<file path="src/rtl/scalar_writeback_unit_if.sv">
// scalar_writeback_unit_if: result sources, register-file write port and hazard query bundle.
`ifndef DATA_WIDTH
`define DATA_WIDTH 32
`endif
interface scalar_writeback_unit_if #(
  parameter int DATA_WIDTH = `DATA_WIDTH,
  parameter int FIFO_DEPTH = 4
);
  localparam int CW = $clog2(FIFO_DEPTH) + 1;
  logic                  enable;
  logic                  issue_valid;
  logic [4:0]            issue_rd;
  logic                  lsu_valid, lsu_ready;
  logic [4:0]            lsu_rd;
  logic [DATA_WIDTH-1:0] lsu_data;
  logic                  v2s_valid, v2s_ready;
  logic [4:0]            v2s_rd;
  logic [DATA_WIDTH-1:0] v2s_data;
  logic                  alu_valid, alu_ready;
  logic [4:0]            alu_rd;
  logic [DATA_WIDTH-1:0] alu_data;
  logic                  wb_valid, wb_ready;
  logic [4:0]            wb_rd_address;
  logic [DATA_WIDTH-1:0] wb_data;
  logic [4:0]            query_rs1, query_rs2;
  logic                  rs1_pending, rs2_pending;
  logic                  mask_write;
  logic [CW-1:0]         fifo_count;
  logic                  idle;
  logic                  issue_error;
  modport slave (
    input  enable, issue_valid, issue_rd,
           lsu_valid, lsu_rd, lsu_data, v2s_valid, v2s_rd, v2s_data,
           alu_valid, alu_rd, alu_data, wb_ready, query_rs1, query_rs2,
    output lsu_ready, v2s_ready, alu_ready, wb_valid, wb_rd_address, wb_data,
           rs1_pending, rs2_pending, mask_write, fifo_count, idle, issue_error
  );
  modport master (
    output enable, issue_valid, issue_rd,
           lsu_valid, lsu_rd, lsu_data, v2s_valid, v2s_rd, v2s_data,
           alu_valid, alu_rd, alu_data, wb_ready, query_rs1, query_rs2,
    input  lsu_ready, v2s_ready, alu_ready, wb_valid, wb_rd_address, wb_data,
           rs1_pending, rs2_pending, mask_write, fifo_count, idle, issue_error
  );
endinterface

</file>
<file path="src/rtl/scalar_writeback_unit.sv">
// scalar_writeback_unit: arbitrates LSU/V2S/ALU results into an ordered writeback queue
// and tracks pending scalar destinations for operand hazard checks.
module scalar_writeback_unit #(
  parameter int DATA_WIDTH = `DATA_WIDTH,
  parameter int FIFO_DEPTH = 4
) (
  input logic                    clk_i,
  input logic                    reset_ni,
  scalar_writeback_unit_if.slave swb_io
);
  localparam int AW = $clog2(FIFO_DEPTH);
  localparam int CW = AW + 1;
  logic [DATA_WIDTH+4:0] mem_q [FIFO_DEPTH];
  logic [AW-1:0]         wr_q, wr_d, rd_q, rd_d;
  logic [CW-1:0]         cnt_q, cnt_d;
  logic [31:0]           pend_q, pend_d;
  logic                  err_q, err_d, mask_q, mask_d;
  logic                  act, pop, space, push, iss;
  logic [4:0]            sel_rd, head_rd;
  logic [DATA_WIDTH-1:0] sel_data;
  // Everything is gated while reset is held so nothing moves until it is released.
  always_comb begin
    act = swb_io.enable & reset_ni;
    head_rd = mem_q[rd_q][DATA_WIDTH+:5];
    pop = act & (cnt_q != '0) & swb_io.wb_ready;
    space = (cnt_q < CW'(FIFO_DEPTH)) | pop;
    swb_io.lsu_ready = act & space & swb_io.lsu_valid;
    swb_io.v2s_ready = act & space & swb_io.v2s_valid & ~swb_io.lsu_valid;
    swb_io.alu_ready = act & space & swb_io.alu_valid & ~swb_io.lsu_valid & ~swb_io.v2s_valid;
    sel_rd = swb_io.lsu_valid ? swb_io.lsu_rd : swb_io.v2s_valid ? swb_io.v2s_rd : swb_io.alu_rd;
    sel_data = swb_io.lsu_valid ? swb_io.lsu_data : swb_io.v2s_valid ? swb_io.v2s_data : swb_io.alu_data;
    push = (swb_io.lsu_ready | swb_io.v2s_ready | swb_io.alu_ready) & (sel_rd != 5'd0);
    iss = act & swb_io.issue_valid & (swb_io.issue_rd != 5'd0);
    wr_d = wr_q + AW'(push);
    rd_d = rd_q + AW'(pop);
    cnt_d = cnt_q + CW'(push) - CW'(pop);
    pend_d = (pend_q & ~(pop ? 32'd1 << head_rd : 32'd0)) | (iss ? 32'd1 << swb_io.issue_rd : 32'd0);
    err_d = err_q | (iss & pend_q[swb_io.issue_rd] & ~(pop & (head_rd == swb_io.issue_rd)));
    mask_d = pop & (head_rd == 5'd31);
    swb_io.wb_valid = act & (cnt_q != '0);
    swb_io.wb_rd_address = head_rd;
    swb_io.wb_data = mem_q[rd_q][DATA_WIDTH-1:0];
    swb_io.rs1_pending = pend_q[swb_io.query_rs1];
    swb_io.rs2_pending = pend_q[swb_io.query_rs2];
    swb_io.mask_write = mask_q;
    swb_io.fifo_count = cnt_q;
    swb_io.idle = (cnt_q == '0) & (pend_q == '0);
    swb_io.issue_error = err_q;
  end
  always_ff @(posedge clk_i) begin
    if (!reset_ni) begin
      wr_q <= '0;
      rd_q <= '0;
      cnt_q <= '0;
      pend_q <= '0;
      err_q <= 1'b0;
      mask_q <= 1'b0;
    end else begin
      wr_q <= wr_d;
      rd_q <= rd_d;
      cnt_q <= cnt_d;
      pend_q <= pend_d;
      err_q <= err_d;
      mask_q <= mask_d;
    end
  end
  always_ff @(posedge clk_i) begin
    if (push) mem_q[wr_q] <= {sel_rd, sel_data};
  end
endmodule

</file>
<file path="src/flat_wrapper.sv">
// flat-port wrapper written by rule: the top's interface ports become plain ports
module scalar_writeback_unit_flat 
#(
  parameter int DATA_WIDTH = `DATA_WIDTH,
  parameter int FIFO_DEPTH = 4
)
  (clk_i, reset_ni, swb_io_enable, swb_io_issue_valid, swb_io_issue_rd, swb_io_lsu_valid, swb_io_lsu_rd, swb_io_lsu_data, swb_io_v2s_valid, swb_io_v2s_rd, swb_io_v2s_data, swb_io_alu_valid, swb_io_alu_rd, swb_io_alu_data, swb_io_wb_ready, swb_io_query_rs1, swb_io_query_rs2, swb_io_lsu_ready, swb_io_v2s_ready, swb_io_alu_ready, swb_io_wb_valid, swb_io_wb_rd_address, swb_io_wb_data, swb_io_rs1_pending, swb_io_rs2_pending, swb_io_mask_write, swb_io_fifo_count, swb_io_idle, swb_io_issue_error);
  scalar_writeback_unit_if #(.DATA_WIDTH(DATA_WIDTH), .FIFO_DEPTH(FIFO_DEPTH)) swb_io_i ();
  input logic clk_i;
  input logic reset_ni;
  input wire logic [$bits(swb_io_i.enable)-1:0] swb_io_enable;
  input wire logic [$bits(swb_io_i.issue_valid)-1:0] swb_io_issue_valid;
  input wire logic [$bits(swb_io_i.issue_rd)-1:0] swb_io_issue_rd;
  input wire logic [$bits(swb_io_i.lsu_valid)-1:0] swb_io_lsu_valid;
  input wire logic [$bits(swb_io_i.lsu_rd)-1:0] swb_io_lsu_rd;
  input wire logic [$bits(swb_io_i.lsu_data)-1:0] swb_io_lsu_data;
  input wire logic [$bits(swb_io_i.v2s_valid)-1:0] swb_io_v2s_valid;
  input wire logic [$bits(swb_io_i.v2s_rd)-1:0] swb_io_v2s_rd;
  input wire logic [$bits(swb_io_i.v2s_data)-1:0] swb_io_v2s_data;
  input wire logic [$bits(swb_io_i.alu_valid)-1:0] swb_io_alu_valid;
  input wire logic [$bits(swb_io_i.alu_rd)-1:0] swb_io_alu_rd;
  input wire logic [$bits(swb_io_i.alu_data)-1:0] swb_io_alu_data;
  input wire logic [$bits(swb_io_i.wb_ready)-1:0] swb_io_wb_ready;
  input wire logic [$bits(swb_io_i.query_rs1)-1:0] swb_io_query_rs1;
  input wire logic [$bits(swb_io_i.query_rs2)-1:0] swb_io_query_rs2;
  output wire logic [$bits(swb_io_i.lsu_ready)-1:0] swb_io_lsu_ready;
  output wire logic [$bits(swb_io_i.v2s_ready)-1:0] swb_io_v2s_ready;
  output wire logic [$bits(swb_io_i.alu_ready)-1:0] swb_io_alu_ready;
  output wire logic [$bits(swb_io_i.wb_valid)-1:0] swb_io_wb_valid;
  output wire logic [$bits(swb_io_i.wb_rd_address)-1:0] swb_io_wb_rd_address;
  output wire logic [$bits(swb_io_i.wb_data)-1:0] swb_io_wb_data;
  output wire logic [$bits(swb_io_i.rs1_pending)-1:0] swb_io_rs1_pending;
  output wire logic [$bits(swb_io_i.rs2_pending)-1:0] swb_io_rs2_pending;
  output wire logic [$bits(swb_io_i.mask_write)-1:0] swb_io_mask_write;
  output wire logic [$bits(swb_io_i.fifo_count)-1:0] swb_io_fifo_count;
  output wire logic [$bits(swb_io_i.idle)-1:0] swb_io_idle;
  output wire logic [$bits(swb_io_i.issue_error)-1:0] swb_io_issue_error;
  assign swb_io_i.enable = swb_io_enable;
  assign swb_io_i.issue_valid = swb_io_issue_valid;
  assign swb_io_i.issue_rd = swb_io_issue_rd;
  assign swb_io_i.lsu_valid = swb_io_lsu_valid;
  assign swb_io_i.lsu_rd = swb_io_lsu_rd;
  assign swb_io_i.lsu_data = swb_io_lsu_data;
  assign swb_io_i.v2s_valid = swb_io_v2s_valid;
  assign swb_io_i.v2s_rd = swb_io_v2s_rd;
  assign swb_io_i.v2s_data = swb_io_v2s_data;
  assign swb_io_i.alu_valid = swb_io_alu_valid;
  assign swb_io_i.alu_rd = swb_io_alu_rd;
  assign swb_io_i.alu_data = swb_io_alu_data;
  assign swb_io_i.wb_ready = swb_io_wb_ready;
  assign swb_io_i.query_rs1 = swb_io_query_rs1;
  assign swb_io_i.query_rs2 = swb_io_query_rs2;
  assign swb_io_lsu_ready = swb_io_i.lsu_ready;
  assign swb_io_v2s_ready = swb_io_i.v2s_ready;
  assign swb_io_alu_ready = swb_io_i.alu_ready;
  assign swb_io_wb_valid = swb_io_i.wb_valid;
  assign swb_io_wb_rd_address = swb_io_i.wb_rd_address;
  assign swb_io_wb_data = swb_io_i.wb_data;
  assign swb_io_rs1_pending = swb_io_i.rs1_pending;
  assign swb_io_rs2_pending = swb_io_i.rs2_pending;
  assign swb_io_mask_write = swb_io_i.mask_write;
  assign swb_io_fifo_count = swb_io_i.fifo_count;
  assign swb_io_idle = swb_io_i.idle;
  assign swb_io_issue_error = swb_io_i.issue_error;
  scalar_writeback_unit #(.DATA_WIDTH(DATA_WIDTH), .FIFO_DEPTH(FIFO_DEPTH)) u_core (.clk_i(clk_i), .reset_ni(reset_ni), .swb_io(swb_io_i));
endmodule
</file>
<file path="config.mk">
export PLATFORM = ihp-sg13g2
export DESIGN_NAME = scalar_writeback_unit_flat
export DESIGN_NICKNAME = d
export VERILOG_FILES = /design/src/rtl/scalar_writeback_unit_if.sv /design/src/rtl/scalar_writeback_unit.sv /design/src/flat_wrapper.sv
export SDC_FILE = /design/constraint.sdc
export NUM_CORES = 1
export LEC_CHECK = 0
export BUFFER_PORTS_ARGS = -buffer_cell sg13g2_buf_2
export CAP_MARGIN = 20
export CORE_UTILIZATION = 55
export CTS_CLUSTER_SIZE = 7
export DETAILED_ROUTE_END_ITERATION = 10
export GPL_TIMING_DRIVEN = 0
export HOLD_SLACK_MARGIN = 0.1
export PLACE_DENSITY_LB_ADDON = 0.12
export SYNTH_ARGS = -nofsm -noshare
export SYNTH_HDL_FRONTEND = slang
export SYNTH_SLANG_ARGS = --single-unit
export TNS_END_PERCENT = 20
</file>
<file path="constraint.sdc">
create_clock -name clk_i -period 2.6 [get_ports clk_i]
set_input_delay 0.39 -clock clk_i [delete_from_list [all_inputs] [get_ports clk_i]]
set_output_delay 0.39 -clock clk_i [all_outputs]
set_load 0.1 [all_outputs]
</file>
==> results of run 1 <==
## repair_timing
action / in CTS / in global routing
gates resized for setup: 3 / 2
hold buffers: 0 / 0
hold endpoints to repair: 0 / 0
gates cloned: 0 / 0
setup endpoints to repair: 24 / 21
## power groups by stage
| stage | registers [mW] | logic [mW] | clock network, mW |
|---|---|---|---|
| after global routing | 4.97 | 1.86 | 2.88 |
| after global placement | 4.95 | 1.73 | 0 |
| after detailed placement | 4.97 | 1.76 | 0 |
| after CTS | 4.93 | 1.77 | 2.76 |
| after floorplan | 4.90 | 1.40 | 0 |
| final | 4.93 | 1.76 | 2.73 |
## cell usage in the layout (no fill, tap or decap), types with 3 or more instances in the layout
cell type,netlist,layout
mux2_1,162,162
nand3_1,4,4
tiehi,1,189
buf_8,12,45
buf_4,6,6
dfrbpq_1,189,189
or2_1,4,4
a21oi_1,38,38
or3_1,3,3
buf_1,43,83
buf_2,6,180
xnor2_1,8,8
nand2_1,77,77
mux2_2,4,4
nor2b_1,37,37
buf_16,4,20
a22oi_1,31,31
and2_1,40,40
nor4_1,11,11
nor2_1,16,16
inv_1,8,11
nand4_1,3,3
nand2b_1,8,8
mux4_1,62,62
nor3_1,14,14
o21ai_1,40,40
## stage by stage
step | utilization [%] | hold slack (ns) | std cells
2_1_floorplan | - | 0.275 | 1029
3_3_place_gp | 64.8 | 0.280 | 1198
3_5_place_dp | 65.8 | 0.287 | 1243
4_1_cts | 70.4 | 0.261 | 1295
5_1_grt | 70.4 | 0.262 | 1295
6_report | 70.4 | 0.272 | 1295
## cells by family (layout without fill, tap and decap cells)
group | after synthesis | in the layout | synth area share [%]
other | 1 | 189 | 0.0387
XOR/XNOR | 9 | 9 | 0.697
flip-flops | 189 | 189 | 49.4
AND/OR/NAND/NOR | 223 | 223 | 10.2
multiplexers | 228 | 228 | 28.7
AO/OA/AOI/OAI | 111 | 111 | 5.72
buffers and inverters | 80 | 346 | 5.17
## registers in the layout (all words and copies together), names as in the netlist
name and count:
u_core.rd_q 2, u_core.mem_q 148, u_core.swb_io.issue_error 1, u_core.swb_io.fifo_count 3, u_core.swb_io.mask_write 1, u_core.pend_q 32
u_core.wr_q 2
## path summary, 6_finish.rpt
kind,from,to
hold / removal,reset_ni,u_core.rd_q[1]$_SDFF_PN0_
setup reg to reg,u_core.swb_io.fifo_count[2]$_SDFF_PN0_,u_core.mem_q[3][27]$_DFFE_PP_
setup / recovery,swb_io_v2s_valid,u_core.mem_q[3][27]$_DFFE_PP_
hold reg to reg,u_core.swb_io.issue_error$_SDFF_PN0_,u_core.swb_io.issue_error$_SDFF_PN0_
## tightest hold or removal path, cell delays in order
cell    delay [ns]
buf_8         0.07
buf_1         0.08
and2_1        0.07
## metal layers
layer / part of all wire (%) / vias to the layer above / track usage, %
Metal1: - / 3989 / -
Metal2: 50 / 3415 / 24.9
Metal3: 48 / 132 / 18.4
Metal4: 2.3 / 2 / 0.256
Metal5: 0 / - / 0
## layout make-up
class / instances / area, um^2 / share of cell area (%)
Inverter: 9 / 50.8 / 0.216
Clock inverter: 3 / 16.3 / 0.0695
Sequential cell: 189 / 9260 / 39.4
Timing Repair Buffer: 214 / 1870 / 7.96
Tie cell: 189 / 1370 / 5.84
Clock buffer: 49 / 1500 / 6.40
Buffer: 71 / 918 / 3.91
Multi-Input combinational cell: 571 / 8500 / 36.2
==> qor.csv, run 1 <==
metric,value,unit
clock latency on the worst-skew pair,0.37,ns
clock power share,29.0,%
Worst R2R Setup Slack,0.35,ns
cell family with most CP delay,buffers and inverters,
Levels on crit path,13,
Synth Instances,841,
fin nets,1428,
Site Rows,48,
vias per cell,5.82,
Flop pwr share,52.3,%
Synth area leader,dfrbpq_1,
R2R depth,10,
CTS Root Cell,buf_8,
total wire length,39.0,mm
outcome,"complete, but fails checks",
Min-Delay Path Class,in2reg,
Synth top cells by count,"dfrbpq_1 (189), mux2_1 (162), nand2_1 (77)",
via count,7538,
slowest cell delay on critical path,0.29,ns
worst slew pin tran,0.374,ns
CTS H-Tree Depth,5,
# setup viols final,0,
IO Port Bufs,169,
Crit Path Max Fanout,8,
dpl hpwl,31.0,mm
minimum clock period,2.45,ns
pins over their fanout limit,1,
placed cell areas,0.0220,mm^2
io pins,183,
# DRC,0,
top_reg_cell synth,dfrbpq_1,
Layout area overhead,25.4,%
Seq cells post-synth,189,
Num CTS Buffers,49,
worst vdd ir,4.85,mV
die area,0.0482,mm^2
CTS max path bufs,3,
WP buf/inv,7,
max_slew headroom,85.1,%
Die Y,220,um
CP required,2.85,ns
P_int,7.27,mW
Max Cap Violations,0,
top cell type's share of synthesized area,49.4,%
Core Region,0.0334,mm^2
synthesized area per cell,22.3,um^2
Worst-path clk slew,0.03,ns
Routed wire per std cell,30.1,um
critical-path cell list,buf_8 > buf_16 > buf_1 > mux2_1 > mux2_2 > nor2_2 > a21oi_2 > and3_2 > buf_8 > buf_1 > buf_8 > buf_1 > mux2_1,
synthesized cell area,0.0187,mm^2
Synth Warn #,1,
Tot GR Track Use,10.7,%
tap cells,0,
sink count of the clock tree,189,
initial antenna violation count,0,
register area share after synthesis,49.4,%
CP Class,in2reg,
Switching Share,22.8,%
total gr overflow,0,
pre-CTS setup slack,-0.293,ns
"Slew Viols, Final",0,
post-route setup slack,0.155,ns
DR iter-0 viols,342,
LEAKAGE,786,nW
Crit. End Element,register,
Die W,220,um
Fin Clk Skew,0.00447,ns
# fillers,1479,
CTS tree,built,
Worst Hold Depth,3,
GPL Wtd Cong,0.593,
Psw,2.15,mW
Fmax,409,MHz
Design Power,9.43,mW
PwrDens,401,mW/mm^2
RSZ-0062 raised after global routing,false,
final worst path period share,94.0,%
startpoint types,input pin,
pin count of the biggest net entering global routing,17,
Worst EP arrival,2.69,ns
top post-synthesis cells by area,"dfrbpq_1 (49%), mux2_1 (16%), mux4_1 (13%)",
postcts setup bufs,0,
DR WL Metal3,18.6,mm
Metal4 routed WL,895,um
vias in the first global route,8187,
DRT Pass-1 Iters,4,
post-synth cell types,35,
global-route wire length before repair,59.2,mm
share of layout cells above drive strength 1,20.1,%
Final Hold Fails,0,
failing checks,fanout limit,
Metal2 WL,19.5,mm
ant diodes,0,
starting density of the core,56.2,%
Fin Setup TNS,0,ns
post-route cell area,0.0235,mm^2
Gate power share,18.7,%
slowest cell on the critical path,buf_1,
most instantiated library cell after synthesis,dfrbpq_1,
Detail Route Antenna Nets,0,
(Power assumes the default switching activity.)
==> inputs of run 2 (changes only) <==
--- a/config.mk
+++ b/config.mk
@@ -6,7 +6,6 @@
 export NUM_CORES = 1
 export LEC_CHECK = 0
 export BUFFER_PORTS_ARGS = -buffer_cell sg13g2_buf_2
-export CAP_MARGIN = 20
 export CORE_UTILIZATION = 55
 export CTS_CLUSTER_SIZE = 7
 export DETAILED_ROUTE_END_ITERATION = 10
==> constraint.sdc (replaced) <==
create_clock -name clk_i -period 2.7 [get_ports clk_i]
set_input_delay 0.27 -clock clk_i [delete_from_list [all_inputs] [get_ports clk_i]]
set_output_delay 0.27 -clock clk_i [all_outputs]
set_load 0.1 [all_outputs]
==> qor.csv, run 2 (synthesis results as in run 1) <==
metric,value,unit,change
max_slew headroom,82.3,%,-2.8 points
CTS Root Cell,buf_8,,
# setup viols final,0,,unchanged
Crit Path Max Fanout,8,,unchanged
vias per cell,5.80,,-0.31%
RSZ-0062 raised after global routing,false,,
"Slew Viols, Final",0,,unchanged
Core Region,0.0334,mm^2,unchanged
Min-Delay Path Class,in2reg,,
R2R depth,11,,+1
Layout area overhead,25.3,%,about the same
Max Cap Violations,0,,unchanged
Worst EP arrival,2.29,ns,-0.40 ns
Fmax,390,MHz,
outcome,"complete, but fails checks",,
pins over their fanout limit,1,,unchanged
worst r2r src,u_core.swb_io.fifo_count[2]$_SDFF_PN0_,,
area occupied by multi-input gates,0.00850,mm^2,unchanged
post-cts resize count,0,,-3
Tot GR Track Use,10.7,%,unchanged
Final Hold Fails,0,,unchanged
post-route setup slack,0.138,ns,-0.0170 ns
fin util,70.4,%,about the same
starting density of the core,56.2,%,unchanged
global-route wire length before repair,59.2,mm,unchanged
io pins,183,,unchanged
share of layout cells above drive strength 1,19.7,%,-0.39 points
final worst path period share,94.9,%,
Detail Route Antenna Nets,0,,unchanged
PwrDens,387,mW/mm^2,-3.6%
DRT Pass-1 Iters,4,,unchanged
clock latency on the worst-skew pair,0.37,ns,about the same
most frequent cells in the layout,"dfrbpq_1 (189), tiehi (189), buf_2 (175)",,
register area,0.00926,mm^2,unchanged
max reg flops,148,,unchanged
"Hold-fix buffers, CTS",0,,unchanged
fin nets,1428,,unchanged
ant diodes,0,,unchanged
via count,7515,,-0.31%
Die Y,220,um,unchanged
postcts setup bufs,0,,unchanged
# DRC,0,,unchanged
hold slack,0.152,ns,-0.120 ns
CTS tree,built,,
failing checks,fanout limit,,
pin count of the biggest net entering global routing,17,,unchanged
sink count of the clock tree,189,,unchanged
Die W,220,um,unchanged
IO Port Bufs,169,,unchanged
tap cells,0,,unchanged
total gr overflow,0,,unchanged
total wire length,39.0,mm,about the same
CTS H-Tree Depth,5,,unchanged
most flop-heavy register,u_core.mem_q,,
worst slew pin tran,0.444,ns,+0.0696 ns
vias in the first global route,8187,,unchanged
DR iter-0 viols,367,,+7.3%
Fin Setup TNS,0,ns,unchanged
Num CTS Buffers,49,,unchanged
dpl hpwl,31.0,mm,unchanged
Routed wire per std cell,30.1,um,about the same
minimum clock period,2.56,ns,
CTS max path bufs,3,,unchanged
worst vdd ir,4.67,mV,-3.7%
Worst Hold Depth,3,,unchanged
CP Class,reg2out,,
Critical Path Source,u_core.rd_q[0]$_SDFF_PN0_,,
Worst-path clk slew,0.03,ns,about the same
Crit. End Element,output port,,
LEAKAGE,786,nW,about the same
Fin Clk Skew,0.00494,ns,+0.000477 ns
GPL Wtd Cong,0.593,,unchanged
Site Rows,48,,unchanged
initial antenna violation count,0,,unchanged
Worst Hold Launch,reset_ni,,
CP required,2.43,ns,-0.42 ns
startpoint types,register,,
pre-CTS setup slack,-0.0727,ns,+0.220 ns
# fillers,1481,,+0.14%
die area,0.0482,mm^2,unchanged
-- run 2: cell count changes in the layout (fill, tap and decap cells not counted) --
cell   before  now
buf_1      83   88
buf_2     180  175
-- run 2: area by class of cell --
| type | count | area share [%] |
|---|---|---|
| repair buffers | 214 | 7.92 |
| plain buffers | 71 | 3.91 |
| multi-input cells | 571 | 36.2 |
| tie cells | 189 | 5.84 |
| inverters | 9 | 0.216 |
| clock buffers | 49 | 6.41 |
| clock inverters | 3 | 0.0696 |
| flip-flops and latches | 189 | 39.4 |
-- run 2: power breakdown --
part / internal, mW / switching, mW
sequential: 4.56 / 0.193
combinational: 0.687 / 1.01
clock: 1.76 / 0.870
-- run 2: path summary, 6_finish.rpt --
path                                           to  slack (ns)
min                     u_core.rd_q[1]$_SDFF_PN0_        0.15
max reg2reg         u_core.mem_q[1][33]$_DFFE_PP_        0.38
min reg2reg  u_core.swb_io.issue_error$_SDFF_PN0_        0.29
max                            swb_io_wb_data[22]        0.14
-- run 2: metrics by stage --
stage | area [um^2] | std cells | power (mW)
6_report | 23500 | 1295 | 9.08
5_1_grt | 23500 | 1295 | 9.36
4_1_cts | 23500 | 1295 | 9.11
3_5_place_dp | 22000 | 1243 | 6.48
3_3_place_gp | 21600 | 1198 | 6.43
2_1_floorplan | 20100 | 1029 | 6.07
-- run 2: critical path, cell delays in order, from the launching register on --
cell      delay, ns
dfrbpq_1       0.17
buf_2          0.11
buf_8          0.10
buf_1          0.32
buf_1          0.25
buf_1          0.39
mux4_1         0.36
buf_2          0.21
-- run 2: per-layer routing --
layer,track usage [%],wire length [um],up-vias
Metal5,0,0,-
Metal3,18.4,18600,112
Metal1,-,-,3988
Metal2,24.9,19600,3415
Metal4,0.256,787,0
==> inputs of run 3 (changes only) <==
--- a/config.mk
+++ b/config.mk
@@ -6,7 +6,7 @@
 export NUM_CORES = 1
 export LEC_CHECK = 0
 export BUFFER_PORTS_ARGS = -buffer_cell sg13g2_buf_2
-export CORE_UTILIZATION = 55
+export CORE_UTILIZATION = 33
 export CTS_CLUSTER_SIZE = 7
 export DETAILED_ROUTE_END_ITERATION = 10
 export GPL_TIMING_DRIVEN = 0
==> qor.csv, run 3 (synthesis results as in run 1) <==
metric,value,unit,change
worst vdd ir,6.26,mV,+34%
CTS H-Tree Depth,5,,unchanged
P_int,7.00,mW,about the same
CP Class,reg2out,,
max_slew headroom,81.8,%,-0.52 points
Core Region,0.0557,mm^2,+67%
Die W,273,um,+24%
worst slew pin tran,0.457,ns,+0.0131 ns
Worst EP arrival,2.29,ns,about the same
Worst Hold Launch,reset_ni,,
clock latency on the worst-skew pair,0.38,ns,about the same
Placed Cells incl. Taps,1243,,unchanged
Crit path top cell by count,buf_1,,
gr busiest metal,Metal2,,
LEAKAGE,2150,nW,+170%
critical-path cell list,buf_2 > buf_8 > buf_1 > buf_1 > buf_1 > mux4_1 > buf_2,,
Switching Share,23.1,%,+0.23 points
Min-Delay Path Class,in2reg,,
Max Cap Violations,0,,unchanged
pins over their fanout limit,1,,unchanged
# fillers,3359,,+130%
total wire length,42.7,mm,+9.3%
GPL Wtd Cong,0.592,,-0.30%
Layout area overhead,25.3,%,about the same
Die Y,273,um,+24%
most frequent cells in the layout,"dfrbpq_1 (189), tiehi (189), buf_2 (177)",,
Gate power share,18.8,%,about the same
worst reg2reg endpoint,u_core.mem_q[1][29]$_DFFE_PP_,,
Fmax,391,MHz,+0.10%
initial antenna violation count,0,,unchanged
clock power share,29.3,%,+0.3 points
GR Util Metal4,0,%,-0.26 points
CTS tree,built,,
most flop-heavy register,u_core.mem_q,,
die area,0.0747,mm^2,+55%
R2R depth,11,,unchanged
Worst Hold Depth,4,,+1
IO Port Bufs,169,,unchanged
Crit. End Element,output port,,
hold endpoint,u_core.wr_q[1]$_SDFF_PN0_,,
Worst-path clk slew,0.03,ns,about the same
# setup viols final,0,,unchanged
postcts setup bufs,0,,unchanged
"Hold-fix buffers, CTS",0,,unchanged
outcome,"complete, but fails checks",,
vias in the first global route,8378,,+2.3%
startpoint types,register,,
Routed wire per std cell,32.9,um,+9.3%
failing checks,fanout limit,,
CTS max path bufs,3,,unchanged
Fin Setup TNS,0,ns,unchanged
sink count of the clock tree,189,,unchanged
via count,7401,,-1.5%
slowest cell delay on critical path,0.41,ns,+0.02 ns
io pins,183,,unchanged
register area,0.00926,mm^2,unchanged
PwrDens,388,mW/mm^2,+0.30%
Site Rows,62,,+29%
final worst path period share,94.8,%,-0.096 points
Crit Path Max Fanout,8,,unchanged
Worst R2R Setup Slack,0.35,ns,-0.03 ns
global-route wire length before repair,62.8,mm,+6.1%
CP required,2.43,ns,about the same
share of layout cells above drive strength 1,19.8,%,+0.15 points
Detail Route Antenna Nets,0,,unchanged
RSZ-0062 raised after global routing,false,,
Fin Clk Skew,0.00929,ns,+0.00434 ns
hold slack,0.164,ns,+0.0123 ns
worst r2r src,u_core.swb_io.fifo_count[2]$_SDFF_PN0_,,
vias per cell,5.72,,-1.5%
Psw,2.10,mW,+1.3%
pin count of the biggest net entering global routing,17,,unchanged
Flop pwr share,52.0,%,-0.3 points
minimum clock period,2.56,ns,-0.00259 ns
CTS Root Cell,buf_8,,
Metal3 usage,13.9,%,-4.5 points
cell family with most CP delay,buffers and inverters,,
area occupied by multi-input gates,0.00850,mm^2,unchanged
Num CTS Buffers,49,,unchanged
fin nets,1428,,unchanged
WP buf/inv,6,,unchanged
starting density of the core,33.6,%,-23 points
# DRC,0,,unchanged
tap cells,0,,unchanged
total gr overflow,0,,unchanged
ant diodes,0,,unchanged
Final Hold Fails,0,,unchanged
Design Power,9.11,mW,+0.31%
"non-filler cells, final",1295,,unchanged
slowest cell on the critical path,buf_1,,
dpl hpwl,33.9,mm,+9.4%
Tot GR Track Use,7.52,%,-3.2 points
DRT Pass-1 Iters,4,,unchanged
max reg flops,148,,unchanged
"Slew Viols, Final",0,,unchanged
DR iter-0 viols,245,,-33%
Metal2 GRT Util,16.4,%,-8.6 points
run 3: changes by cell type in the layout (fill, tap and decap cells not counted):
| cell | before | now |
|---|---|---|
| buf_1 | 88 | 86 |
| buf_2 | 175 | 177 |
run 3: timing repair:
| action | CTS | global route |
|---|---|---|
| endpoints found under the setup margin | 0 | 2 |
| endpoints found under the hold margin | 0 | 0 |
| resized for setup | 0 | 2 |
run 3: worst reg2reg max path, delay by kind of cell (launching register included):
| kind | cells | stage delay (ns) |
|---|---|---|
| mux | 1 | 0.23 |
| buf+inv | 5 | 0.94 |
| compound gates | 1 | 0.20 |
| flops | 1 | 0.22 |
| simple gates | 4 | 0.65 |
run 3: power by group through the flow:
stage,clock [mW],sequential (mW),combinational (mW)
finish,2.66,4.74,1.71
global route,2.82,4.78,1.83
CTS,2.71,4.74,1.73
detailed placement,0,4.78,1.72
global placement,0,4.77,1.70
floorplan,0,4.72,1.35
run 3: per-stage QoR:
stage	utilization [%]	setup WS, ns	instance area, um^2
after floorplan	-	0.509	20100
after global placement	38.8	0.856	21600
after detailed placement	39.4	-0.193	22000
after CTS	42.2	0.0170	23500
after global routing	42.2	0.00658	23500
final	42.2	0.141	23500
run 3: final cells by class:
cell class	instances	area share [%]
inverter	9	0.216
tie	189	5.84
clock inverter	3	0.0695
timing repair buffer	214	7.94
clock buffer	49	6.41
sequential	189	39.4
buffer	71	3.91
multi-input combinational	571	36.2
run 3: how the worst max path moves through the flow:
stage | cells past startpoint | to | start | slack, ns
2_1_floorplan | 4 | swb_io_alu_ready | swb_io_lsu_valid | 0.51
6_report | 7 | swb_io_wb_data[31] | u_core.rd_q[0]$_SDFF_PN0_ | 0.14
3_5_place_dp | 14 | u_core.mem_q[1][29]$_DFFE_PP_ | swb_io_v2s_valid | -0.19
3_3_place_gp | 10 | u_core.mem_q[1][23]$_DFFE_PP_ | reset_ni | 0.86
5_1_grt | 7 | swb_io_wb_data[31] | u_core.rd_q[0]$_SDFF_PN0_ | 0.007
4_1_cts | 7 | swb_io_wb_data[21] | u_core.rd_q[0]$_SDFF_PN0_ | 0.02
run 3: per-layer routing:
metal | vias up | wire (um) | part of all wire [%]
Metal1 | 3997 | - | -
Metal2 | 3366 | 21200 | 50
Metal3 | 36 | 21300 | 50
Metal4 | 2 | 168 | 0.39
Metal5 | - | 17 | 0.040
